### src/rtl/mc_ctrl_pkg.sv
// mc_ctrl_pkg: state codes, opcode/func values, instruction classes and datapath select encodings
package mc_ctrl_pkg;
  typedef enum logic [3:0] {
    S_RST, S_FETCH, S_DECODE, S_EXE, S_MEMRD, S_MEMWR, S_WBALU, S_WBMEM, S_BRANCH, S_JUMP
  } state_t;
  typedef enum logic [3:0] {
    C_ILL, C_R, C_JR, C_ORI, C_LUI, C_LW, C_SW, C_BEQ, C_J, C_JAL
  } cls_t;
  localparam logic [5:0] OP_R    = 6'h00;
  localparam logic [5:0] OP_J    = 6'h02;
  localparam logic [5:0] OP_JAL  = 6'h03;
  localparam logic [5:0] OP_BEQ  = 6'h04;
  localparam logic [5:0] OP_ORI  = 6'h0d;
  localparam logic [5:0] OP_LUI  = 6'h0f;
  localparam logic [5:0] OP_LW   = 6'h23;
  localparam logic [5:0] OP_SW   = 6'h2b;
  localparam logic [5:0] FN_ADDU = 6'h21;
  localparam logic [5:0] FN_SUBU = 6'h23;
  localparam logic [5:0] FN_JR   = 6'h08;
  localparam logic [1:0] ALU_ADD  = 2'b00;
  localparam logic [1:0] ALU_SUB  = 2'b01;
  localparam logic [1:0] ALU_FUNC = 2'b10;
  localparam logic [1:0] ALU_OP   = 2'b11;
  localparam logic [1:0] SRCB_RT  = 2'b00;
  localparam logic [1:0] SRCB_4   = 2'b01;
  localparam logic [1:0] SRCB_IMM = 2'b10;
  localparam logic [1:0] EXT_ZERO = 2'b00;
  localparam logic [1:0] EXT_SIGN = 2'b01;
  localparam logic [1:0] EXT_LUI  = 2'b10;
  localparam logic [1:0] DST_RT   = 2'b00;
  localparam logic [1:0] DST_RD   = 2'b01;
  localparam logic [1:0] DST_RA   = 2'b10;
  localparam logic [1:0] M2R_ALU  = 2'b00;
  localparam logic [1:0] M2R_MEM  = 2'b01;
  localparam logic [1:0] M2R_PC   = 2'b10;
  localparam logic [1:0] NPC_PC4  = 2'b00;
  localparam logic [1:0] NPC_BR   = 2'b01;
  localparam logic [1:0] NPC_J    = 2'b10;
  localparam logic [1:0] NPC_RS   = 2'b11;
endpackage

### src/rtl/mc_ctrl_dec.sv
// mc_ctrl_dec: classifies a latched op/func pair into an instruction class and flags unsupported encodings
module mc_ctrl_dec
  import mc_ctrl_pkg::*;
(
  input  logic [5:0] i_op,
  input  logic [5:0] i_func,
  output logic [3:0] o_cls,
  output logic       o_illegal
);
  // opcode/func lookup; R-type only accepts addu, subu and jr
  always_comb begin
    o_cls = C_ILL;
    case (i_op)
      OP_R:    o_cls = (i_func == FN_ADDU || i_func == FN_SUBU) ? C_R : (i_func == FN_JR) ? C_JR : C_ILL;
      OP_ORI:  o_cls = C_ORI;
      OP_LUI:  o_cls = C_LUI;
      OP_LW:   o_cls = C_LW;
      OP_SW:   o_cls = C_SW;
      OP_BEQ:  o_cls = C_BEQ;
      OP_J:    o_cls = C_J;
      OP_JAL:  o_cls = C_JAL;
      default: o_cls = C_ILL;
    endcase
  end
  assign o_illegal = (o_cls == C_ILL);
endmodule

### src/rtl/mc_ctrl.sv
// mc_ctrl: multi-cycle MIPS control FSM; optional perf counters under INSTR_CNT_EN
module mc_ctrl
  import mc_ctrl_pkg::*;
#(
  parameter logic [31:0] RST_PC = 32'h0000_3000
`ifdef INSTR_CNT_EN
  , parameter int CNT_W = 32
`endif
) (
  input  logic        clk,
  input  logic        rst_n,
  input  logic [31:0] i_instr,
  input  logic        i_zero,
  output logic [5:0]  o_op,
  output logic [5:0]  o_func,
  output logic [1:0]  o_aluop,
  output logic        o_pc_we,
  output logic        o_ir_we,
  output logic        o_reg_we,
  output logic        o_mem_we,
  output logic [1:0]  o_alu_src_b,
  output logic [1:0]  o_ext_op,
  output logic [1:0]  o_reg_dst,
  output logic [1:0]  o_mem_to_reg,
  output logic [1:0]  o_npc_sel,
  output logic [31:0] o_pc_init,
  output logic        o_illegal
`ifdef INSTR_CNT_EN
  , output logic [CNT_W-1:0] o_cyc_cnt
  , output logic [CNT_W-1:0] o_ret_cnt
`endif
);
  state_t     r_state;
  logic [5:0] r_op;
  logic [5:0] r_func;
  logic [3:0] w_cls;
  logic       w_illegal;
  logic       w_unused;
  assign w_unused  = ^i_instr[25:6];
  assign o_op      = r_op;
  assign o_func    = r_func;
  assign o_pc_init = RST_PC;
  mc_ctrl_dec u_dec (
    .i_op      (r_op),
    .i_func    (r_func),
    .o_cls     (w_cls),
    .o_illegal (w_illegal)
  );
  // state sequencing and op/func latch, which tracks the IR write in FETCH
  always_ff @(posedge clk or negedge rst_n) begin
    if (!rst_n) begin
      r_state <= S_RST;
      r_op    <= '0;
      r_func  <= '0;
    end else begin
      if (r_state == S_FETCH) begin
        r_op   <= i_instr[31:26];
        r_func <= i_instr[5:0];
      end
      case (r_state)
        S_RST:    r_state <= S_FETCH;
        S_FETCH:  r_state <= S_DECODE;
        S_DECODE: r_state <= w_illegal ? S_FETCH : (w_cls == C_BEQ) ? S_BRANCH :
                             (w_cls == C_J || w_cls == C_JAL || w_cls == C_JR) ? S_JUMP : S_EXE;
        S_EXE:    r_state <= (w_cls == C_LW) ? S_MEMRD : (w_cls == C_SW) ? S_MEMWR : S_WBALU;
        S_MEMRD:  r_state <= S_WBMEM;
        default:  r_state <= S_FETCH;
      endcase
    end
  end
  // Moore output decode from state and latched class; branch PC write follows the live zero flag
  always_comb begin
    o_ir_we      = 1'b0;
    o_pc_we      = 1'b0;
    o_reg_we     = 1'b0;
    o_mem_we     = 1'b0;
    o_illegal    = 1'b0;
    o_aluop      = ALU_ADD;
    o_alu_src_b  = SRCB_RT;
    o_ext_op     = EXT_ZERO;
    o_reg_dst    = DST_RT;
    o_mem_to_reg = M2R_ALU;
    o_npc_sel    = NPC_PC4;
    case (r_state)
      S_FETCH: begin
        o_ir_we     = 1'b1;
        o_pc_we     = 1'b1;
        o_alu_src_b = SRCB_4;
      end
      S_DECODE: begin
        o_alu_src_b = SRCB_IMM;
        o_ext_op    = EXT_SIGN;
        o_illegal   = w_illegal;
      end
      S_EXE: begin
        o_aluop     = (w_cls == C_R) ? ALU_FUNC : (w_cls == C_ORI || w_cls == C_LUI) ? ALU_OP : ALU_ADD;
        o_alu_src_b = (w_cls == C_R) ? SRCB_RT : SRCB_IMM;
        o_ext_op    = (w_cls == C_ORI || w_cls == C_R) ? EXT_ZERO : (w_cls == C_LUI) ? EXT_LUI : EXT_SIGN;
      end
      S_MEMWR: o_mem_we = 1'b1;
      S_WBALU: begin
        o_reg_we  = 1'b1;
        o_reg_dst = (w_cls == C_R) ? DST_RD : DST_RT;
      end
      S_WBMEM: begin
        o_reg_we     = 1'b1;
        o_mem_to_reg = M2R_MEM;
      end
      S_BRANCH: begin
        o_aluop   = ALU_SUB;
        o_pc_we   = i_zero;
        o_npc_sel = NPC_BR;
      end
      S_JUMP: begin
        o_pc_we      = 1'b1;
        o_npc_sel    = (w_cls == C_JR) ? NPC_RS : NPC_J;
        o_reg_we     = (w_cls == C_JAL);
        o_reg_dst    = (w_cls == C_JAL) ? DST_RA : DST_RT;
        o_mem_to_reg = (w_cls == C_JAL) ? M2R_PC : M2R_ALU;
      end
      default: ;
    endcase
  end
`ifdef INSTR_CNT_EN
  logic w_ret;
  assign w_ret = (r_state inside {S_MEMWR, S_WBALU, S_WBMEM, S_BRANCH, S_JUMP}) ||
                 (r_state == S_DECODE && w_illegal);
  // cycle counter excludes RST; retire counter bumps on each return to FETCH
  always_ff @(posedge clk or negedge rst_n) begin
    if (!rst_n) begin
      o_cyc_cnt <= '0;
      o_ret_cnt <= '0;
    end else begin
      if (r_state != S_RST) o_cyc_cnt <= o_cyc_cnt + CNT_W'(1);
      if (w_ret) o_ret_cnt <= o_ret_cnt + CNT_W'(1);
    end
  end
`endif
endmodule
### config.mk
export PLATFORM = ihp-sg13g2
export DESIGN_NAME = mc_ctrl
export DESIGN_NICKNAME = d
export VERILOG_FILES = /design/src/rtl/mc_ctrl_pkg.sv /design/src/rtl/mc_ctrl_dec.sv /design/src/rtl/mc_ctrl.sv
export SDC_FILE = /design/constraint.sdc
export NUM_CORES = 1
export LEC_CHECK = 0
export BUFFER_PORTS_ARGS = -buffer_cell sg13g2_buf_2
export CORE_MARGIN = 20
export CORE_UTILIZATION = 40
export CTS_CLUSTER_SIZE = 6
export DETAILED_ROUTE_END_ITERATION = 7
export PLACE_DENSITY_LB_ADDON = 0.2
export SYNTH_ARGS = -nofsm -noshare
export SYNTH_HDL_FRONTEND = slang
export SYNTH_SLANG_ARGS = --single-unit
### constraint.sdc
create_clock -name clk -period 2.4 [get_ports clk]
set_input_delay 0.24 -clock clk [delete_from_list [all_inputs] [get_ports clk]]
set_output_delay 0.24 -clock clk [all_outputs]
set_load 0.005 [all_outputs]
==> reports/metrics.csv, run 1 <==
stage,metric,value,unit
layout,fin_nets,216,
clocking,clock-sinks,16,
routing,firstDrtPassIters,4,
clocking,cts_resized,0,
layout,fillers,267,
synthesis,syn_avg_cell_area,14.68,µm²
placed_design,dpl.cell_count,174,
sta,drv_slew,0,
worst_setup_path,crit_arrival,1.17,ns
global_route,track_usage,5.332,%
routing,detail-route-antenna-nets,0,
synthesis,yosysTopAreaCell,dfrbpq_1,
clocking,clk_latency,0.18,ns
clocking,cts_made_buffers,5,
clocking,clkTransAtPathRegs,0.04,ns
routing,vias,853,
pwr,power,0.001245,W
clocking,cts_tree,built,
routing,drc_errors,0,
worst_setup_path,crit_type,reg -> out,
sta,tns,0,ns
layout,fin_cells,179,
pwr,total_leakage_power,144.4,nW
die,row_count,17,
placed_design,gp_congestion,0.5814,
worst_hold_path,min_path_type,in -> reg,
clocking,cts-htree-levels,2,
sta,fmax,707.8,MHz
sta,period_needed,1.413,ns
routing,wirelength,4.597,mm
layout,syn2layout_area_growth,18.91,%
pwr,power_density,532.2,mW/mm²
worst_setup_path,cp.required,2.16,ns
sta,max_slew_margin,86.63,%
die,nWellTaps,0,
sta,setup-violations-final,0,
worst_setup_path,crit_path_start_kind,register,
routing,wl_metal4,18,µm
synthesis,yosys.cell_types.count,30,
synthesis,yosysWarningCount,1,
global_route,grt_pass1_wl,6.832,mm
sta,fin_worst_skew,0.006354,ns
layout,antenna_cells,0,
routing,dr.first_iter.drc_count,40,
global_route,grt_pass1_vias,971,
clocking,hold_buffers,0,
synthesis,yosysTopAreaCellShare,39.85,%
clocking,postCtsSetupRepairBufs,0,
worst_setup_path,crit_path_end_kind,output port,
worst_setup_path,cp_max_fo,7,
sta,rsz0062_at_grt,false,
placed_design,port_buffers,43,
layout,drive_gt1_share,28.49,%
global_route,grt_start_max_net_pins,9,
die,die_w,110.1,µm
clocking,clockBufferDepth,2,
layout,multi_input_area,783.8,µm²
die,die_y,110.1,µm
synthesis,syn_area,0.001967,mm²
pwr,vdd_ir_drop_max,6.488,mV
routing,wl_metal3,2.036,mm
die,start_util,43.98,%
sta,drv_fanout,0,
sta,hold_violations,0,
die,io_pins,96,
global_route,antenna_found_initial,0,
layout,regArea,783.8,µm²
synthesis,ys_seq_area_share,39.85,%
global_route,overflow,0,
synthesis,ys_ff_latch,16,
synthesis,syn_inst,134,
routing,vias_per_cell,4.765,
placed_design,dp_hpwl,3.951,mm
sta,period_share,58.87,%
synthesis,synth_flop_cell,dfrbpq_1,
sta,worst_slew_pin_slew,0.3353,ns
clocking,root_buffer,buf_4,
job,drv_cap,0,
die,dieArea,0.01213,mm²
routing,post_drt_wl_per_cell,25.68,µm
synthesis,ys_top_cells_by_area,"dfrbpq_1, buf_1, mux2_1",
status,status,"complete, no violations",
routing,metal2_length,2.543,mm
die,coreArea,0.004473,mm²
## per-stage QoR
step,area (µm²),worst slack (ns),hold WS [ns],util (%)
5_1_grt,2339,0.8844,0.2315,52.29
4_1_cts,2339,0.9636,0.2369,52.29
2_1_floorplan,2185,1.359,0.2993,-
3_5_place_dp,2266,1.170,0.3258,50.67
6_report,2339,0.9872,0.2435,52.29
3_3_place_gp,2266,1.184,0.3200,50.67
## Yosys cell counts (2+ instances only)
cell      count
a21o_1        2
a21oi_1       7
a22oi_1       2
and2_1        2
buf_1        35
buf_4         2
dfrbpq_1     16
inv_1         6
mux2_1       13
nand2_1       6
nand2b_1      2
nor2_1       11
nor2b_1       3
nor3_1        5
nor4_1        3
o21ai_1       2
or2_1         3
or4_1         2
## per-layer routing
metal | part of all wire [%] | global-route usage (%) | up-vias
Metal3 | 44 | 8.685 | 6
Metal4 | 0.39 | 0 | 0
Metal1 | - | - | 484
Metal2 | 55 | 13.20 | 363
Metal5 | 0 | 0 | -
## state kept, by name, summed over array words and instances, names as in the netlist
name and flops:
o_func 6, r_state 4, o_op 6
## path summary, 6_finish.rpt
path	startpoint	end	slack, ns	cells past startpoint
max	o_op[2]$_DFFE_PN0P_	o_illegal	0.99	6
min	i_instr[30]	o_op[4]$_DFFE_PN0P_	0.24	2
max reg2reg	r_state[1]$_DFF_PN0_	o_op[3]$_DFFE_PN0P_	1.23	4
min reg2reg	o_func[1]$_DFFE_PN0P_	o_func[1]$_DFFE_PN0P_	0.33	1
max in group asynchronous	rst_n	o_op[3]$_DFFE_PN0P_	1.88	2
min in group asynchronous	rst_n	o_func[4]$_DFFE_PN0P_	0.48	2
## final cells by class
| type | instances | share of cell area [%] |
|---|---|---|
| tie cells | 32 | 9.930 |
| flip-flops and latches | 16 | 33.51 |
| multi-input cells | 71 | 33.51 |
| clock buffers | 5 | 3.103 |
| inverters | 6 | 1.396 |
| repair buffers | 49 | 18.54 |
## placed cells by master (no fill, tap or decap), drive strengths merged
cell type / Yosys / routed
and2: 2 / 2
nand3: 1 / 1
nor2: 12 / 12
nor4: 3 / 3
nand3b: 1 / 1
dfrbpq: 16 / 16
a22oi: 2 / 2
nor3: 6 / 6
nand2b: 2 / 2
and4: 1 / 1
mux2: 13 / 13
buf: 39 / 54
nor2b: 3 / 3
or4: 2 / 2
a21oi: 7 / 7
tielo: 1 / 30
a21o: 2 / 2
and3: 1 / 1
or2: 3 / 3
o21ai: 2 / 2
nand2: 7 / 7
tiehi: 1 / 2
nand4: 1 / 1
inv: 6 / 6
## logic make-up after synthesis
| logic type | after synthesis | synth area share [%] |
|---|---|---|
| AO/OA/AOI/OAI | 13 | 6.546 |
| AND/OR/NAND/NOR | 45 | 21.31 |
| multiplexers | 13 | 11.99 |
| other | 2 | 0.7380 |
| buffers and inverters | 45 | 19.56 |
| flip-flops | 16 | 39.85 |
## worst max-delay path: stages (launching register included)
cell	delay, ns
dfrbpq_1	0.23
or4_1	0.26
nor3_2	0.15
or2_1	0.13
nor2_1	0.05
nor2b_1	0.09
buf_2	0.08
## where the power goes
part | switching (W) | total (W) | internal, W
clock network | 0.0000599 | 0.000136 | 0.0000762
logic | 0.000217 | 0.000481 | 0.000264
registers | 0.0000893 | 0.000628 | 0.000538
Power figures use the tool's default switching activity.
==> run 2: changes to the inputs <==
clock period = 1.3 ns   (was 2.4 ns; I/O delays follow)
==> run 2 against run 1 <==
- non-clock buffer count is 11 higher
- critical path depth stayed put
- register-to-register slack worse by 0.96 ns
- clock skew is 0.0022 ns lower
- flip-flop and latch count stayed put
- clock-buffer cell count stayed put
- via count is 7.3% higher
- final area is 5.7% higher
- clock power is 82% higher
- wire length is 6.5% higher
- critical path type unchanged
- critical endpoint is now o_reg_dst[0]
==> reports/metrics.csv, run 2 (synthesized netlist as in run 1, its figures left out) <==
stage,metric,value,unit,change
global_route,grt_pass1_vias,965,,-0.62%
sta,drv_slew,0,,unchanged
clocking,cts-htree-levels,2,,unchanged
pwr,power,0.002408,W,+93%
routing,wl_metal3,2.064,mm,+1.4%
sta,drv_fanout,0,,unchanged
pwr,power_density,973.7,mW/mm²,+83%
die,coreArea,0.004473,mm²,unchanged
die,die_w,110.1,µm,unchanged
pwr,total_leakage_power,136.4,nW,-5.6%
worst_setup_path,crit_path_top_delay_cell,or4_1,,
sta,fin_worst_skew,0.004105,ns,-0.002249 ns
sta,period_share,94.70,%,
layout,fillers,265,,-0.75%
placed_design,dp_hpwl,4.029,mm,+2.0%
layout,syn2layout_area_growth,25.74,%,
worst_setup_path,cp_slowest_stage_delay,0.26,ns,about the same
sta,period_needed,1.231,ns,
die,row_count,17,,unchanged
sta,max_slew_margin,89.93,%,+3.3 points
status,status,"complete, no violations",,
worst_setup_path,crit_path_start_kind,register,,
global_route,grt_start_max_net_pins,9,,unchanged
routing,dr.first_iter.drc_count,86,,+110%
layout,most-common-layout-cells,"buf_2, tielo, buf_1, mux2_1, dfrbpq_1",,
layout,final_util,55.29,%,+3.0 points
routing,wirelength,4.897,mm,+6.5%
layout,multi_input_area,818.3,µm²,+4.4%
placed_design,gp_congestion,0.5819,,about the same
die,start_util,43.98,%,unchanged
worst_setup_path,worstPathCellList,or4_1 > nor3_2 > buf_2 > inv_1 > nor3_1 > buf_2,,
sta,worst_slew_pin_slew,0.2526,ns,-0.08271 ns
sta,setup-violations-final,0,,unchanged
layout,drive_gt1_share,33.68,%,+5.2 points
layout,antenna_cells,0,,unchanged
die,nWellTaps,0,,unchanged
sta,fmax,812.3,MHz,
layout,fin_nets,227,,+5.1%
routing,firstDrtPassIters,4,,unchanged
routing,wl_metal4,68,µm,+280%
worst_setup_path,path_depth,6,,unchanged
worst_setup_path,cp.required,1.17,ns,-0.99 ns
worst_setup_path,r2r_cells,5,,+1
worst_setup_path,crit_arrival,1.10,ns,-0.07 ns
die,dieArea,0.01213,mm²,unchanged
worst_hold_path,whs_path_depth,2,,unchanged
global_route,grt_pass1_wl,6.969,mm,+2.0%
routing,post_drt_wl_per_cell,25.77,µm,+0.36%
job,drv_cap,0,,unchanged
clocking,root_buffer,buf_4,,
global_route,track_usage,5.510,%,+0.18 points
worst_setup_path,crit_top_cell,buf_2,,
routing,drc_errors,0,,unchanged
clocking,clk_latency,0.18,ns,about the same
global_route,overflow,0,,unchanged
worst_setup_path,crit_type,reg -> out,,
sta,hold_violations,0,,unchanged
worst_setup_path,cp_max_fo,4,,-3
worst_setup_path,crit_path_end_kind,output port,,
clocking,clkTransAtPathRegs,0.03,ns,about the same
clocking,clock-sinks,16,,unchanged
clocking,cts_made_buffers,5,,unchanged
routing,vias,915,,+7.3%
routing,vias_per_cell,4.816,,+1.1%
global_route,antenna_found_initial,0,,unchanged
worst_setup_path,critical-path-top-delay-family,simple AND/OR/NAND/NOR gates,,
layout,final_common_cell,buf_2,,
routing,detail-route-antenna-nets,0,,unchanged
die,die_y,110.1,µm,unchanged
clocking,clockBufferDepth,2,,unchanged
placed_design,port_buffers,43,,unchanged
worst_setup_path,cp.buffers_inverters,3,,+2
pwr,vdd_ir_drop_max,9.332,mV,+44%
worst_hold_path,min_path_type,in -> reg,,
routing,metal2_length,2.764,mm,+8.7%
clocking,cts_tree,built,,
layout,regArea,792.9,µm²,+1.2%
die,io_pins,96,,unchanged
## run 2: cell types whose count changed in the layout (fill, tap and decap cells not counted), sizes merged
| cell | change |
|---|---|
| buf | +11 |
## run 2: path summary, 6_finish.rpt
| kind | from | to | slack, ns |
|---|---|---|---|
| worst max-delay path | o_op[2]$_DFFE_PN0P_ | o_reg_dst[0] | 0.07 |
| worst min-delay path | i_instr[27] | o_op[1]$_DFFE_PN0P_ | 0.14 |
| worst max register to register | r_state[3]$_DFF_PN0_ | o_op[0]$_DFFE_PN0P_ | 0.27 |
| worst min register to register | o_op[3]$_DFFE_PN0P_ | r_state[0]$_DFF_PN0_ | 0.32 |
| max in group asynchronous | rst_n | o_op[3]$_DFFE_PN0P_ | 0.88 |
| min in group asynchronous | rst_n | o_func[0]$_DFFE_PN0P_ | 0.36 |
## run 2: worst reg2reg max path, stage by stage, from the launching register on
cell      delay (ns)
dfrbpq_1        0.23
nor2_2          0.11
nand2_2         0.08
or2_2           0.21
buf_4           0.13
mux2_1          0.14
## run 2: layout make-up
| class | instances | area share, % |
|---|---|---|
| sequential | 16 | 32.06 |
| timing repair buffer | 60 | 21.20 |
| inverter | 6 | 1.321 |
| clock buffer | 5 | 2.935 |
| multi-input combinational | 71 | 33.09 |
| tie | 32 | 9.391 |
## run 2: metrics by stage
step	cell area [µm²]	cells	hold slack [ns]	setup TNS, ns	setup slack, ns
after floorplan	2185	164	0.2270	0	0.3686
after global placement	2273	174	0.3198	0	0.1945
after detailed placement	2273	174	0.3227	0	0.1847
after CTS	2353	180	0.1311	0	0.003616
after global routing	2473	190	0.1262	-0.01474	-0.01237
final	2473	190	0.1390	0	0.06893
## run 2: layer usage
metal,up-vias,share of wire [%],global-route usage [%]
Metal1,508,-,-
Metal2,388,56,13.98
Metal3,19,42,8.715
Metal4,0,1.4,0
Metal5,-,0,0
## run 2: where the power goes
group          total [W]  switching, W  internal [W]
sequential       0.00117      0.000162       0.00101
clock           0.000248      0.000107      0.000141
combinational   0.000989      0.000453      0.000536
## run 2: what timing repair did
action / CTS / global route
setup buffers: 1 / 10
hold buffers: 0 / 0
pin swaps: 1 / 7
setup endpoints to repair: 1 / 9
gates resized for setup: 0 / 11
